==> src/rtl/seq_detect_ctrl_pkg.sv <==
// Shared types and defaults for the serial sequence-detector run controller.
package seq_ctrl_pkg;

    typedef enum logic [1:0] {
        IDLE  = 2'd0,
        ARMED = 2'd1,
        RUN   = 2'd2,
        DONE  = 2'd3
    } seq_state_t;

    localparam int MAXLEN_DEF = 8;
    localparam int CW_DEF     = 8;

    // Width needed to hold a pattern length of 0..maxlen.
    function automatic int len_w(input int maxlen);
        return $clog2(maxlen + 1);
    endfunction

endpackage

==> src/rtl/seq_detect_ctrl_if.sv <==
// Config handshake, run control, serial input and status bundle of the controller.
interface seq_detect_ctrl_if import seq_ctrl_pkg::*; #(
    parameter int MAXLEN = MAXLEN_DEF,
    parameter int CW     = CW_DEF
);
    localparam int LW = len_w(MAXLEN);

    logic              cfg_valid;
    logic              cfg_ready;
    logic [MAXLEN-1:0] cfg_pattern;
    logic [LW-1:0]     cfg_len;
    logic              cfg_overlap;
    logic [CW-1:0]     cfg_target;
    logic              cfg_err;
    logic              start;
    logic              stop;
    logic              A;
    logic              Y;
    logic              busy;
    logic              done;
    logic [CW-1:0]     match_count;

    modport master (
        output cfg_valid, cfg_pattern, cfg_len, cfg_overlap, cfg_target, start, stop, A,
        input  cfg_ready, cfg_err, Y, busy, done, match_count
    );

    modport slave (
        input  cfg_valid, cfg_pattern, cfg_len, cfg_overlap, cfg_target, start, stop, A,
        output cfg_ready, cfg_err, Y, busy, done, match_count
    );

endinterface

==> src/rtl/seq_detect_ctrl_match_core.sv <==
// History shift register, fill counter and masked pattern compare; match_next_o is
// combinational for the bit on A this cycle. State is held clear whenever run_i is low.
module seq_match_core import seq_ctrl_pkg::*; #(
    parameter  int MAXLEN = MAXLEN_DEF,
    localparam int LW     = len_w(MAXLEN)
) (
    input  logic              clk,
    input  logic              reset,
    input  logic              run_i,
    input  logic              a_i,
    input  logic [MAXLEN-1:0] pattern_i,
    input  logic [LW-1:0]     len_i,
    input  logic              overlap_i,
    output logic              match_next_o
);

    localparam logic [LW-1:0] FILL_MAX = LW'(MAXLEN);

    logic [MAXLEN-1:0] hist_q, hist_d;
    logic [MAXLEN-1:0] mask;
    logic [LW-1:0]     fill_q, fill_d;
    logic              hit;

    always_comb begin
        hist_d = {hist_q[MAXLEN-2:0], a_i};
        fill_d = (fill_q == FILL_MAX) ? FILL_MAX : fill_q + 1'b1;
        mask   = '0;
        for (int i = 0; i < MAXLEN; i++) begin
            mask[i] = (i < int'(len_i));
        end
        hit = (fill_d >= len_i) && ((hist_d & mask) == (pattern_i & mask));
    end

    assign match_next_o = run_i && hit;

    always_ff @(posedge clk) begin
        if (reset || !run_i) begin
            hist_q <= '0;
            fill_q <= '0;
        end else begin
            hist_q <= hist_d;
            // Non-overlap mode demands len fresh bits before the next match.
            fill_q <= (hit && !overlap_i) ? '0 : fill_d;
        end
    end

endmodule

==> src/rtl/seq_detect_ctrl.sv <==
// Run controller: config handshake, IDLE/ARMED/RUN/DONE FSM, saturating match counter.
// Y pulses one cycle after the edge that samples a match's final bit; cfg_ready only in IDLE/DONE.
module seq_detect_ctrl import seq_ctrl_pkg::*; #(
    parameter int MAXLEN = MAXLEN_DEF,
    parameter int CW     = CW_DEF
) (
    input logic              clk,
    input logic              reset,
    seq_detect_ctrl_if.slave bus
);

    localparam int              LW      = len_w(MAXLEN);
    localparam logic [LW-1:0]   LEN_MAX = LW'(MAXLEN);
    localparam logic [CW-1:0]   CNT_MAX = '1;

    seq_state_t        state_q;
    logic              loaded_q;
    logic [MAXLEN-1:0] pattern_q;
    logic [LW-1:0]     len_q;
    logic              overlap_q;
    logic [CW-1:0]     target_q;
    logic              y_q;
    logic              cfg_err_q;
    logic [CW-1:0]     count_q, count_d;

    logic cfg_open, cfg_take, len_ok, run_go, match_next, target_hit;

    assign cfg_open   = (state_q == IDLE) || (state_q == DONE);
    assign cfg_take   = cfg_open && bus.cfg_valid;
    assign len_ok     = (bus.cfg_len != '0) && (bus.cfg_len <= LEN_MAX);
    assign run_go     = bus.start && loaded_q;
    assign count_d    = (count_q == CNT_MAX) ? count_q : count_q + 1'b1;
    assign target_hit = (target_q != '0) && (count_d == target_q);

    seq_match_core #(.MAXLEN(MAXLEN)) u_core (
        .clk          (clk),
        .reset        (reset),
        .run_i        (state_q == RUN),
        .a_i          (bus.A),
        .pattern_i    (pattern_q),
        .len_i        (len_q),
        .overlap_i    (overlap_q),
        .match_next_o (match_next)
    );

    always_ff @(posedge clk) begin
        if (reset) begin
            state_q   <= IDLE;
            loaded_q  <= 1'b0;
            pattern_q <= '0;
            len_q     <= '0;
            overlap_q <= 1'b0;
            target_q  <= '0;
            y_q       <= 1'b0;
            cfg_err_q <= 1'b0;
            count_q   <= '0;
        end else begin
            y_q       <= 1'b0;
            cfg_err_q <= 1'b0;
            case (state_q)
                IDLE, DONE: begin
                    if (cfg_take) begin
                        if (len_ok) begin
                            pattern_q <= bus.cfg_pattern;
                            len_q     <= bus.cfg_len;
                            overlap_q <= bus.cfg_overlap;
                            target_q  <= bus.cfg_target;
                            loaded_q  <= 1'b1;
                            state_q   <= ARMED;
                        end else begin
                            cfg_err_q <= 1'b1;
                        end
                    end else if (run_go) begin
                        count_q <= '0;
                        state_q <= RUN;
                    end
                end
                ARMED: begin
                    if (run_go) begin
                        count_q <= '0;
                        state_q <= RUN;
                    end
                end
                RUN: begin
                    // stop wins over a match or target hit on the same edge.
                    if (bus.stop) begin
                        state_q <= ARMED;
                    end else if (match_next) begin
                        y_q     <= 1'b1;
                        count_q <= count_d;
                        if (target_hit) begin
                            state_q <= DONE;
                        end
                    end
                end
                default: state_q <= IDLE;
            endcase
        end
    end

    assign bus.cfg_ready   = cfg_open;
    assign bus.cfg_err     = cfg_err_q;
    assign bus.Y           = y_q;
    assign bus.busy        = (state_q == RUN);
    assign bus.done        = (state_q == DONE);
    assign bus.match_count = count_q;

endmodule
==> src/flat_wrapper.sv <==
// flat-port wrapper written by rule: the top's interface ports become plain ports
module seq_detect_ctrl_flat import seq_ctrl_pkg::*;
#(
    parameter int MAXLEN = MAXLEN_DEF,
    parameter int CW     = CW_DEF
)
  (clk, reset, bus_cfg_valid, bus_cfg_pattern, bus_cfg_len, bus_cfg_overlap, bus_cfg_target, bus_start, bus_stop, bus_A, bus_cfg_ready, bus_cfg_err, bus_Y, bus_busy, bus_done, bus_match_count);
  seq_detect_ctrl_if #(.MAXLEN(MAXLEN), .CW(CW)) bus_i ();
  input logic clk;
  input logic reset;
  input wire logic [$bits(bus_i.cfg_valid)-1:0] bus_cfg_valid;
  input wire logic [$bits(bus_i.cfg_pattern)-1:0] bus_cfg_pattern;
  input wire logic [$bits(bus_i.cfg_len)-1:0] bus_cfg_len;
  input wire logic [$bits(bus_i.cfg_overlap)-1:0] bus_cfg_overlap;
  input wire logic [$bits(bus_i.cfg_target)-1:0] bus_cfg_target;
  input wire logic [$bits(bus_i.start)-1:0] bus_start;
  input wire logic [$bits(bus_i.stop)-1:0] bus_stop;
  input wire logic [$bits(bus_i.A)-1:0] bus_A;
  output wire logic [$bits(bus_i.cfg_ready)-1:0] bus_cfg_ready;
  output wire logic [$bits(bus_i.cfg_err)-1:0] bus_cfg_err;
  output wire logic [$bits(bus_i.Y)-1:0] bus_Y;
  output wire logic [$bits(bus_i.busy)-1:0] bus_busy;
  output wire logic [$bits(bus_i.done)-1:0] bus_done;
  output wire logic [$bits(bus_i.match_count)-1:0] bus_match_count;
  assign bus_i.cfg_valid = bus_cfg_valid;
  assign bus_i.cfg_pattern = bus_cfg_pattern;
  assign bus_i.cfg_len = bus_cfg_len;
  assign bus_i.cfg_overlap = bus_cfg_overlap;
  assign bus_i.cfg_target = bus_cfg_target;
  assign bus_i.start = bus_start;
  assign bus_i.stop = bus_stop;
  assign bus_i.A = bus_A;
  assign bus_cfg_ready = bus_i.cfg_ready;
  assign bus_cfg_err = bus_i.cfg_err;
  assign bus_Y = bus_i.Y;
  assign bus_busy = bus_i.busy;
  assign bus_done = bus_i.done;
  assign bus_match_count = bus_i.match_count;
  seq_detect_ctrl #(.MAXLEN(MAXLEN), .CW(CW)) u_core (.clk(clk), .reset(reset), .bus(bus_i));
endmodule
==> config.mk <==
export PLATFORM = ihp-sg13g2
export DESIGN_NAME = seq_detect_ctrl_flat
export DESIGN_NICKNAME = d
export VERILOG_FILES = /design/src/rtl/seq_detect_ctrl_pkg.sv /design/src/rtl/seq_detect_ctrl_if.sv /design/src/rtl/seq_detect_ctrl_match_core.sv /design/src/rtl/seq_detect_ctrl.sv /design/src/flat_wrapper.sv
export SDC_FILE = /design/constraint.sdc
export NUM_CORES = 1
export LEC_CHECK = 0
export BUFFER_PORTS_ARGS = -buffer_cell sg13g2_buf_2
export CAP_MARGIN = 20
export CORE_MARGIN = 22
export CORE_UTILIZATION = 57
export CTS_CLUSTER_SIZE = 8
export DETAILED_ROUTE_END_ITERATION = 8
export GPL_TIMING_DRIVEN = 0
export PLACE_DENSITY = 0.81
export SYNTH_ARGS = -nofsm -noshare
export SYNTH_HDL_FRONTEND = slang
export SYNTH_SLANG_ARGS = --single-unit
==> constraint.sdc <==
create_clock -name clk -period 1.6 [get_ports clk]
set_input_delay 0.24 -clock clk [delete_from_list [all_inputs] [get_ports clk]]
set_output_delay 0.24 -clock clk [all_outputs]
set_load 0.005 [all_outputs]
* Word level (Yosys, flattened, before mapping)
Index checks and enable logic that the tools add are counted.
Storage, ports and cells: output and inout bits 13, bits of input ports 27, word-level logic and storage cells 78, bits in registers 45
Cells by class: $lt $le $gt $ge 10, eq/ne operators 13, muxes and demuxes 16, reductions and logical operators 21, bitwise gates (word level) 5, $add $sub $neg 2
Operator list (count):
- two-way mux 8 bit | 5
- one-hot mux 8 bit (3 select lines) | 1
- bitwise AND 8 bit | 2
- equality test 8 bit | 2
- < comparator 3 x 4 -> 1 bit, first input constant | 4
- two-way mux 2 bit | 6
- AND reduction 3 bit | 3
- adder 8 x 1 -> 8 bit, second input constant | 1
- equality test 8 bit, second input constant | 1
- < comparator 1 x 4 -> 1 bit, first input constant | 2
- < comparator 2 x 4 -> 1 bit, first input constant | 2
- nonzero test 8 bit | 1
- logical AND 1 bit | 7
- inequality test 3 x 2 -> 1 bit, second input constant | 2
- one-hot mux 2 bit (3 select lines) | 1
- OR reduction 3 bit | 2
- adder 4 x 1 -> 4 bit, second input constant | 1
- equality test 2 bit, second input constant | 2
- equality test 4 bit, second input constant | 1
- greater-or-equal comparator 4 bit | 1
- less-or-equal comparator 4 bit, second input constant | 1
- two-way mux 4 bit | 1
- inequality test 2 bit, second input constant | 2
- nonzero test 4 bit | 1
- other kinds (9) | 15

* Depth between registers and ports, before layout
Gate-level depths: netlist (run 1).
depth in word-level cells 8, mapped depth 8, depth with buffers taken out 7

* Modules after synthesis
A second synthesis (run 1) with hierarchy kept.
Second synthesis, totals: cell total of the unflattened synthesis 318, area, all modules 4778.8 µm²
Modules (own cells, without submodules):
- seq_detect_ctrl | cells each 238, area an instance 3545.1 µm², sequential area each 1665.6 µm², instances 1
- seq_match_core | cells each 80, area an instance 1233.8 µm², sequential area each 538.9 µm², instances 1

* Worst setup path after synthesis (run 1)
Ideal clock, no wire load.
kind reg2reg, from reg u_core.len_q[3], to reg u_core.count_q[0], in the netlist u_core.bus.match_count[0], setup slack 0.291 ns, period minus slack after synthesis 1.309 ns, cell stages (with the launch flop) 8, data arrival time 1.192 ns, path buffers 0, data required time 1.483 ns, library setup time 0.117 ns, cells stage by stage dfrbpq_1 nand2b_2 o21ai_1 nand4_1 or3_1 a221oi_1 mux2_1 and2_1
Between the ends: cells in the longest elaborated chain, start to end 7, elaborated cells between the ends (all ways) 16, those cells by class order compare (9); eq/ne (2); bitwise (2); reduce/logical (3)
Ends and longest elaborated chain:
- start, declared | RTL line seq_detect_ctrl.sv:19 | logic [LW-1:0] len_q;
- start signal, assigned | RTL line seq_detect_ctrl.sv:65 | len_q <= bus.cfg_len;
- < comparator 1 x 4 -> 1 bit, or another cell as far along | RTL line seq_detect_ctrl_match_core.sv:29 | mask[i] = (i < int'(len_i));
- bitwise AND 8 bit | RTL line seq_detect_ctrl_match_core.sv:31 | hit = (fill_d >= len_i) && ((hist_d & mask) == (pattern_i & mask));
- equality test 8 bit | RTL line seq_detect_ctrl_match_core.sv:31
- logical AND 1 bit * | RTL line seq_detect_ctrl_match_core.sv:31
- logical AND 1 bit * | RTL line seq_detect_ctrl_match_core.sv:34 | assign match_next_o = run_i && hit;
- inequality test 2 x 1 -> 1 bit (no line) *
- AND reduction 3 bit (no line) *
- end signal, assigned | RTL line seq_detect_ctrl.sv:90 | count_q <= count_d;
- end, declared | RTL line seq_detect_ctrl.sv:24 | logic [CW-1:0] count_q, count_d;
Every way passes the cells marked *; elsewhere a longest branch is shown, timed or not. A chain may end at the register's enable or synchronous reset.

* Worst setup path in the final report (run 1)
from reg u_core.len_q[1], to reg u_core.count_q[5], in the netlist u_core.bus.match_count[5]
The elaborated chain is that of the path after synthesis.

==> flow_metrics.tcl, run 1 <==
set metrics [dict create \
    status "finished clean" \
    drtIter0Drc 105 \
    setup_viol 0 \
    hp-class "in -> reg" \
    drv_slew 0 \
    finalPower_w 0.002257 \
    grt_max_degree 9 \
    rows 23 \
    ys_warn_count 1 \
    path_class "reg -> reg" \
    core_area_um2 7804 \
    tapCellCount 0 \
    drc 0 \
    drt-total-wl_um 9111 \
    dieArea_um2 17980 \
    path_max_fanout 7 \
    nFillCells 405 \
    post-synth-top-area-cell "dfrbpq_1" \
    detailed_place_hpwl_um 7296 \
    min_period_ns 1.486 \
    grt_pass1_vias 2326 \
    rsz0062_at_grt "no" \
    cts_tree "done" \
    antenna_found_initial 0 \
    finalInstanceArea_um2 5596 \
    r2r.worst_path.cells 7 \
    io_buffers 38 \
    ant_nets 0 \
    cpPeakStageDelay_ns 0.25 \
    cp.depth 7 \
    diodes 0 \
    grt.overflow.total 0 \
    fmax_mhz 672.9 \
    area_delta_synth_final_pct 20.99 \
    clk_pin_slew_ns 0.05 \
    slew_headroom_pct 87.43 \
    die_x_um 134.1 \
    synthTopCellsByArea "dfrbpq_1 (48%), nand2_1 (8.2%), o21ai_1 (7.3%)" \
    cts_made_buffers 9 \
    cp.required_ns 1.71 \
    clock_sinks 45 \
    h-tree-depth 3 \
    gp_congestion 0.5323 \
    track_usage_pct 7.203 \
    synth_top_area_share_pct 47.67 \
    clockBufferDepth 2 \
    syn_inst 307 \
    crit_chain "or2_1 > o21ai_1 > nand4_1 > or3_1 > a221oi_1 > nand2b_2 > o21ai_1" \
    crit_buf_inv 0 \
    startpoint_type "flip-flop" \
    synth_area_um2 4625 \
    fin_ws_ns 0.1138 \
    path_delay_family "simple AND/OR/NAND/NOR gates" \
    syn_area_per_cell_um2 15.06 \
    die_y_um 134.1 \
    clock_latency_ns 0.23 \
    grt_pass1_wl_um 14190 \
    cap_violations 0 \
    vias 2338 \
    ys_types 34 \
    p_per_area_nw_per_um2 403.3 \
    hold_viol 0 \
    layout-drive-gt1-share_pct 15.75 \
    hold_buffers 0 \
    ys_seq_elements 45 \
    skew_ns 0.005795 \
    p_leak_nw 158.4 \
    vias_per_cell 5.580 \
    cp_common_cell "o21ai_1" \
    worst-slew-pin-transition_ns 0.3151 \
    nNetsFinal 445 \
    initial_utilization_pct 59.27 \
    dr.pass1.iters 4 \
    cpMaxStageDelayCell "a221oi_1" \
    postPlaceCellArea_um2 5369 \
    min_period_over_period_pct 92.89 \
    cp-end-kind "flip-flop" \
    io-pin-count 40 \
    holdPathStages 2 \
    cp.arrival_ns 1.59 \
    peakVddDrop_mv 8.819 \
    clockRootBuffer "buf_4" \
    seq_area_frac_synth_pct 47.67 \
    wire_per_inst_um 21.74 \
    fanout_violations 0 \
    dp_slack_ns -0.1272 \
]
[cell families (layout without fill, tap and decap cells)]
kind of cell	after synthesis	after routing	synth area share [%]
AO/OA/AOI/OAI	84	84	17.53
buffers and inverters	23	91	3.766
AND/OR/NAND/NOR	138	138	25.70
other	1	45	0.1569
multiplexers	2	2	0.7846
flip-flops	45	45	47.67
XOR/XNOR	14	14	4.394
[metal layers]
metal   GRT usage (%)  up-vias  routed length, um
Metal1              -     1267                  -
Metal2          18.03     1016               4674
Metal3          11.57       55               4164
Metal4              0        0                272
Metal5              0        -                  0
[worst paths after layout]
kind	slack, ns	end	startpoint
worst min-delay path	0.11	u_core.target_q[3]$_SDFFE_PP0P_	reset
worst min register to register	0.28	u_core.u_core.hist_q[3]$_SDFF_PP0_	u_core.u_core.hist_q[2]$_SDFF_PP0_
worst max register to register	0.11	u_core.bus.match_count[5]$_SDFFE_PP0P_	u_core.len_q[1]$_SDFFE_PP0P_
worst max-delay path	0.11	u_core.bus.match_count[5]$_SDFFE_PP0P_	u_core.len_q[1]$_SDFFE_PP0P_
[worst reg2reg max path, stage by stage (launching register included)]
cell,delay [ns]
dfrbpq_2,0.23
or2_1,0.13
o21ai_1,0.10
nand4_1,0.16
or3_1,0.20
a221oi_1,0.25
nand2b_2,0.22
o21ai_1,0.08
[per-stage QoR]
step	utilization, %	hold slack, ns	setup TNS, ns	std cells
5_1_grt	71.70	0.08536	0	419
6_report	71.70	0.1118	0	419
3_5_place_dp	68.80	0.2721	-1.271	400
4_1_cts	70.68	0.1010	0	412
3_3_place_gp	67.77	0.2654	0	389
2_1_floorplan	-	0.2627	0	351
[flip-flops by register name, summed over array words and instances, names as in the netlist]
register	cells
u_core.bus.Y	1
u_core.len_q	4
u_core.bus.cfg_err	1
u_core.state_q	2
u_core.overlap_q	1
u_core.pattern_q	8
u_core.bus.match_count	8
u_core.loaded_q	1
u_core.u_core.fill_q	4
u_core.target_q	8
u_core.u_core.hist_q	7
[cell usage after synthesis]
cell type	n
o21ai_1	37
a21oi_1	36
nand2_1	52
and2_1	14
a221oi_1	5
and4_1	2
nand2_2	1
or4_1	1
buf_8	1
a21oi_2	2
inv_1	11
xor2_1	8
nor2b_2	1
xnor2_1	6
mux2_1	2
or2_1	6
a21o_1	2
tiehi	1
or3_2	1
buf_2	2
nand2b_2	2
nor2_1	17
a22oi_1	2
buf_4	1
dfrbpq_1	45
nor2b_1	8
nor3_1	5
nand4_1	5
nor4_1	2
or3_1	2
nand2b_1	8
nand3b_1	1
nand3_1	10
buf_1	8
[report_power, final]
part | total [W] | internal [W] | switching [W]
logic | 0.000199 | 0.0000849 | 0.000114
registers | 0.00160 | 0.00157 | 0.0000275
clock network | 0.000460 | 0.000212 | 0.000247
total | 0.00226 | 0.00187 | 0.000388
[layout by cell type, fill, tap and decap left out, types with 3 or more instances in the layout]
cell type	instances
nor2_1	17
and2_1	14
tiehi	45
nor3_1	5
nand2b_1	8
inv_1	14
buf_1	22
dfrbpq_2	3
buf_2	43
nor2b_1	8
o21ai_1	37
dfrbpq_1	42
buf_4	11
nand2_1	52
nand3_1	10
xnor2_1	6
a21oi_1	36
xor2_1	8
nand4_1	5
a221oi_1	5
or2_1	6
[timing repair]
action                     in CTS  in global routing
setup endpoints to repair       0                 15
setup buffers                   0                  7
gates resized for setup         0                  7
[area by class of cell]
cell class	count	area, um^2	area share [%]
repair buffers	56	486.3	8.690
inverters	11	59.88	1.070
tie cells	45	326.6	5.837
clock buffers	9	130.6	2.335
flip-flops and latches	45	2210	39.49
multi-input cells	238	2250	40.21
plain buffers	12	116.1	2.075
clock inverters	3	16.33	0.2918
Note: power is estimated with default switching activity, not from simulation.
==> run 2, diff against run 1 <==
- CTS_CLUSTER_SIZE: 8 -> 4
- SETUP_SLACK_MARGIN: not set -> 0.5
==> run 2 against run 1 <==
  * Routed wire length grew 8.3%
  * Clock skew about the same
  * Via count grew 9.2%
  * Critical path depth is 2 higher
  * First-iteration DRC count is 58% higher
  * Utilization is 9.3 points higher
  * Flip-flop and latch count stayed put
  * Total power grew 6.5%
  * Cell area increased by 13%
  * Global-route usage increased by 0.27 points
  * Combinational power grew 60%
  * Register-to-register slack better by 0.07 ns
  * Critical path type unchanged
  * Critical endpoint is now u_core.state_q[0]$_SDFFE_PP0P_
  * Highest routed layer is now Metal5
==> flow_metrics.tcl, run 2 (synthesis gave the netlist of run 1 again) <==
set metrics [dict create \
    detailed_place_hpwl_um 6875 \
    grt_pass1_vias 2457 \
    p_leak_nw 137.6 \
    clockBufferDepth 2 \
    wire_per_inst_um 21.74 \
    cap_violations 0 \
    rsz0062_at_grt "yes" \
    vias_per_cell 5.623 \
    rows 23 \
    grt.overflow.total 0 \
    io_buffers 38 \
    drv_slew 0 \
    whs_ns 0.1705 \
    clock_sinks 45 \
    fmax_mhz 708.3 \
    clockRootBuffer "buf_4" \
    skew_ns 0.005925 \
    min_period_over_period_pct 88.24 \
    h-tree-depth 3 \
    grt_use_metal2_pct 18.37 \
    initial_utilization_pct 59.27 \
    cts_tree "done" \
    clk_pin_slew_ns 0.05 \
    final_common_cell "buf_2" \
    area_delta_synth_final_pct 36.76 \
    core_area_um2 7804 \
    final_cell_mix "buf_2 (49), tiehi (45), buf_1 (40)" \
    drt-total-wl_um 9870 \
    cp.arrival_ns 1.51 \
    drtIter0Drc 166 \
    grt_pass1_wl_um 14810 \
    path_class "reg -> reg" \
    clock_latency_ns 0.23 \
    dr.pass1.iters 4 \
    tapCellCount 0 \
    io-pin-count 40 \
    ant_nets 0 \
    hold_viol 0 \
    path_max_fanout 8 \
    grt_use_metal4_pct 0 \
    die_y_um 134.1 \
    slew_headroom_pct 90.86 \
    fanout_violations 0 \
    final_core_util_pct 81.05 \
    status "finished clean" \
    dieArea_um2 17980 \
    min_period_ns 1.412 \
    diodes 0 \
    die_x_um 134.1 \
    layout-drive-gt1-share_pct 30.40 \
    worst-slew-pin-transition_ns 0.2292 \
    drc 0 \
    hp-class "in -> reg" \
    peakVddDrop_mv 6.409 \
    cts_made_buffers 9 \
    antenna_found_initial 0 \
    cp-end-kind "flip-flop" \
    numPlacedInstances 400 \
    cp.required_ns 1.70 \
    grtUsagemetal3_pct 12.25 \
    p_per_area_nw_per_um2 380.1 \
    grt.busiest_layer "Metal2" \
    nNetsFinal 477 \
    grt_max_degree 9 \
    track_usage_pct 7.472 \
    finalInstanceArea_um2 6325 \
    tns_ns 0 \
    hold_buffers 0 \
    setup_viol 0 \
    final_cell_count_no_fill 454 \
    vias 2553 \
    gp_congestion 0.5198 \
    startpoint_type "flip-flop" \
    postPlaceCellArea_um2 5392 \
]
## run 2: changes by cell type in the layout (fill, tap and decap cells not counted), sizes merged
cell and change:
buf +35
## run 2: power breakdown
part	total, W	internal [W]	switching [W]
clock	0.000486	0.000233	0.000252
combinational	0.000319	0.000164	0.000155
sequential	0.00160	0.00157	0.0000276
total	0.00240	0.00197	0.000435
## run 2: timing repair
item,CTS,global route
gates cloned,0,0
setup endpoints to repair,35,38
pin swaps,19,39
resized for setup,23,65
setup buffers,23,16
## run 2: area by class of cell
class / count / area, um^2
Timing Repair Buffer: 88 / 923.5
Buffer: 12 / 166.9
Clock buffer: 12 / 152.4
Tie cell: 45 / 326.6
Clock inverter: 3 / 16.33
Multi-Input combinational cell: 238 / 2459
Sequential cell: 45 / 2219
Inverter: 11 / 61.69
Fill cell: 305 / 1479
## run 2: path summary, 6_finish.rpt
kind / slack, ns / startpoint / cells past startpoint / to
min reg2reg: 0.28 / u_core.u_core.hist_q[1]$_SDFF_PP0_ / 1 / u_core.u_core.hist_q[2]$_SDFF_PP0_
min: 0.17 / bus_A / 2 / u_core.u_core.hist_q[0]$_SDFF_PP0_
max reg2reg: 0.19 / u_core.bus.match_count[0]$_SDFFE_PP0P_ / 9 / u_core.state_q[0]$_SDFFE_PP0P_
max: 0.19 / u_core.bus.match_count[0]$_SDFFE_PP0P_ / 9 / u_core.state_q[0]$_SDFFE_PP0P_
## run 2: worst max-delay path, stage by stage, from the launching register on
cell	delay [ns]
dfrbpq_1	0.20
buf_4	0.09
buf_4	0.09
and2_2	0.11
o21ai_1	0.15
mux2_1	0.14
nand2_1	0.05
a221oi_1	0.16
nand4_1	0.17
o21ai_1	0.12
## run 2: routing by layer
| metal | routed length [um] | up-vias |
|---|---|---|
| Metal1 | - | 1335 |
| Metal2 | 4931 | 1151 |
| Metal3 | 4528 | 65 |
| Metal4 | 402 | 2 |
| Metal5 | 7 | - |
## run 2: through the flow
step | setup slack (ns) | total power, W
finish | 0.1882 | 0.002404
global route | 0.07842 | 0.002483
CTS | 0.1931 | 0.002311
detailed placement | -0.007974 | 0.001811
global placement | 0.09285 | 0.001799
floorplan | 0.3178 | 0.001737
==> run 3, diff against run 2 <==
- BUFFER_PORTS_ARGS: -buffer_cell sg13g2_buf_2 -> -buffer_cell sg13g2_buf_1
==> run 3 against run 2 <==
  * Clock power increased by 3%
  * Via count increased by 2.7%
  * Clock-buffer cell count increased by 1
  * Flip-flop and latch count unchanged
  * Clock skew increased by 0.0033 ns
  * Total power increased by 0.35%
  * Fmax decreased by 5.9%
  * Sequential power about the same
  * Worst setup slack got worse by 0.089 ns
  * Cell count increased by 0.44%
  * Non-clock buffer count increased by 1
  * Critical path depth decreased by 1
  * Largest cell class unchanged
  * Largest power group unchanged
==> flow_metrics.tcl, run 3 (synthesis gave the netlist of run 1 again) <==
set metrics [dict create \
    hold_viol 0 \
    startpoint_type "flip-flop" \
    h-tree-depth 3 \
    fanout_violations 0 \
    dieArea_um2 17980 \
    grt_max_degree 9 \
    track_usage_pct 7.472 \
    regArea_um2 2221 \
    clockRootBuffer "buf_4" \
    die_x_um 134.1 \
    cap_violations 0 \
    cts_made_buffers 9 \
    worst-slew-pin-transition_ns 0.2451 \
    multiInputGateArea_um2 2437 \
    clk_pin_slew_ns 0.05 \
    peakVddDrop_mv 3.964 \
    finalInstanceArea_um2 6280 \
    postPlaceCellArea_um2 5323 \
    path_delay_family "simple AND/OR/NAND/NOR gates" \
    cp.required_ns 1.71 \
    drtIter0Drc 147 \
    area_delta_synth_final_pct 35.78 \
    core_area_um2 7804 \
    crit_buf_inv 1 \
    p_leak_nw 138.7 \
    wire_per_inst_um 22.59 \
    final_cell_mix "buf_1 (79), tiehi (45), o21ai_1 (37)" \
    setup_viol 0 \
    grt_pass1_vias 2551 \
    min_period_over_period_pct 93.79 \
    initial_utilization_pct 59.27 \
    final_common_cell "buf_1" \
    cpMaxStageDelayCell "a221oi_1" \
    drv_slew 0 \
    status "finished clean" \
    diodes 0 \
    drt-total-wl_um 10300 \
    crit_chain "nand2b_2 > o21ai_1 > nand4_1 > or3_1 > a221oi_1 > buf_1 > a21o_1 > nor3_2" \
    nFillCells 305 \
    vias 2622 \
    cpPeakStageDelay_ns 0.21 \
    whs_ns 0.1190 \
    grt_pass1_wl_um 15050 \
    grt.overflow.total 0 \
    clock_sinks 45 \
    rows 23 \
    path_class "reg -> reg" \
    antenna_found_initial 0 \
    slew_headroom_pct 90.23 \
    clock_latency_ns 0.23 \
    vias_per_cell 5.750 \
    nNetsFinal 478 \
    skew_ns 0.009206 \
    cp.arrival_ns 1.61 \
    cp-end-kind "flip-flop" \
    gp_congestion 0.5196 \
    ant_nets 0 \
    hp-class "in -> reg" \
    io-pin-count 40 \
    layout-drive-gt1-share_pct 21.27 \
    path_max_fanout 4 \
    dr.pass1.iters 4 \
    clockBufferDepth 2 \
    io_buffers 38 \
    drc 0 \
    rsz0062_at_grt "yes" \
    detailed_place_hpwl_um 6869 \
    p_per_area_nw_per_um2 384.2 \
    min_period_ns 1.501 \
    tapCellCount 0 \
    cts_tree "done" \
    hold_buffers 0 \
    die_y_um 134.1 \
    fmax_mhz 666.4 \
]
[run 3: cell count changes in the layout (fill, tap and decap cells not counted), sizes merged]
cell / before / now
buf: 112 / 114
[run 3: stage by stage]
stage	utilization [%]	worst slack, ns	power [W]	setup TNS [ns]	std cells
global placement	67.19	0.1042	0.001790	0	389
global route	80.47	0.02200	0.002489	0	456
finish	80.47	0.09930	0.002412	0	456
floorplan	-	0.3178	0.001737	0	351
CTS	73.82	0.2138	0.002305	0	438
detailed placement	68.22	-0.01392	0.001804	-0.01392	400
[run 3: path summary, 6_finish.rpt]
| check | slack, ns | depth (start not counted) | end | from |
|---|---|---|---|---|
| worst max-delay path | 0.1 | 8 | u_core.u_core.fill_q[0]$_SDFF_PP0_ | u_core.len_q[3]$_SDFFE_PP0P_ |
| worst min register to register | 0.29 | 1 | u_core.u_core.hist_q[1]$_SDFF_PP0_ | u_core.u_core.hist_q[0]$_SDFF_PP0_ |
| worst max register to register | 0.1 | 8 | u_core.u_core.fill_q[0]$_SDFF_PP0_ | u_core.len_q[3]$_SDFFE_PP0P_ |
| worst min-delay path | 0.12 | 2 | u_core.target_q[3]$_SDFFE_PP0P_ | reset |
[run 3: power by group]
| part | total [W] | internal (W) | switching, W |
|---|---|---|---|
| sequential | 0.00160 | 0.00157 | 0.0000274 |
| combinational | 0.000313 | 0.000157 | 0.000156 |
| clock | 0.000500 | 0.000241 | 0.000259 |
[run 3: cell type report]
class                   instances  share of cell area, %
multi-input cells             238                  38.80
flip-flops and latches         45                  35.37
repair buffers                 89                  14.07
tie cells                      45                  5.201
plain buffers                  12                  2.745
clock buffers                  13                  2.543
inverters                      11                  1.011
clock inverters                 3                 0.2600
[run 3: layer usage]
layer	track usage (%)	vias to the layer above	wire length [um]
Metal4	0	0	280
Metal3	12.43	65	4593
Metal2	18.13	1223	5426
Metal1	-	1334	-
Metal5	0	-	0
[run 3: timing repair]
action                                  in CTS  in global routing
setup buffers                               22                 18
resized for setup                           26                 60
pin swaps                                   21                 31
endpoints found under the setup margin      35                 39
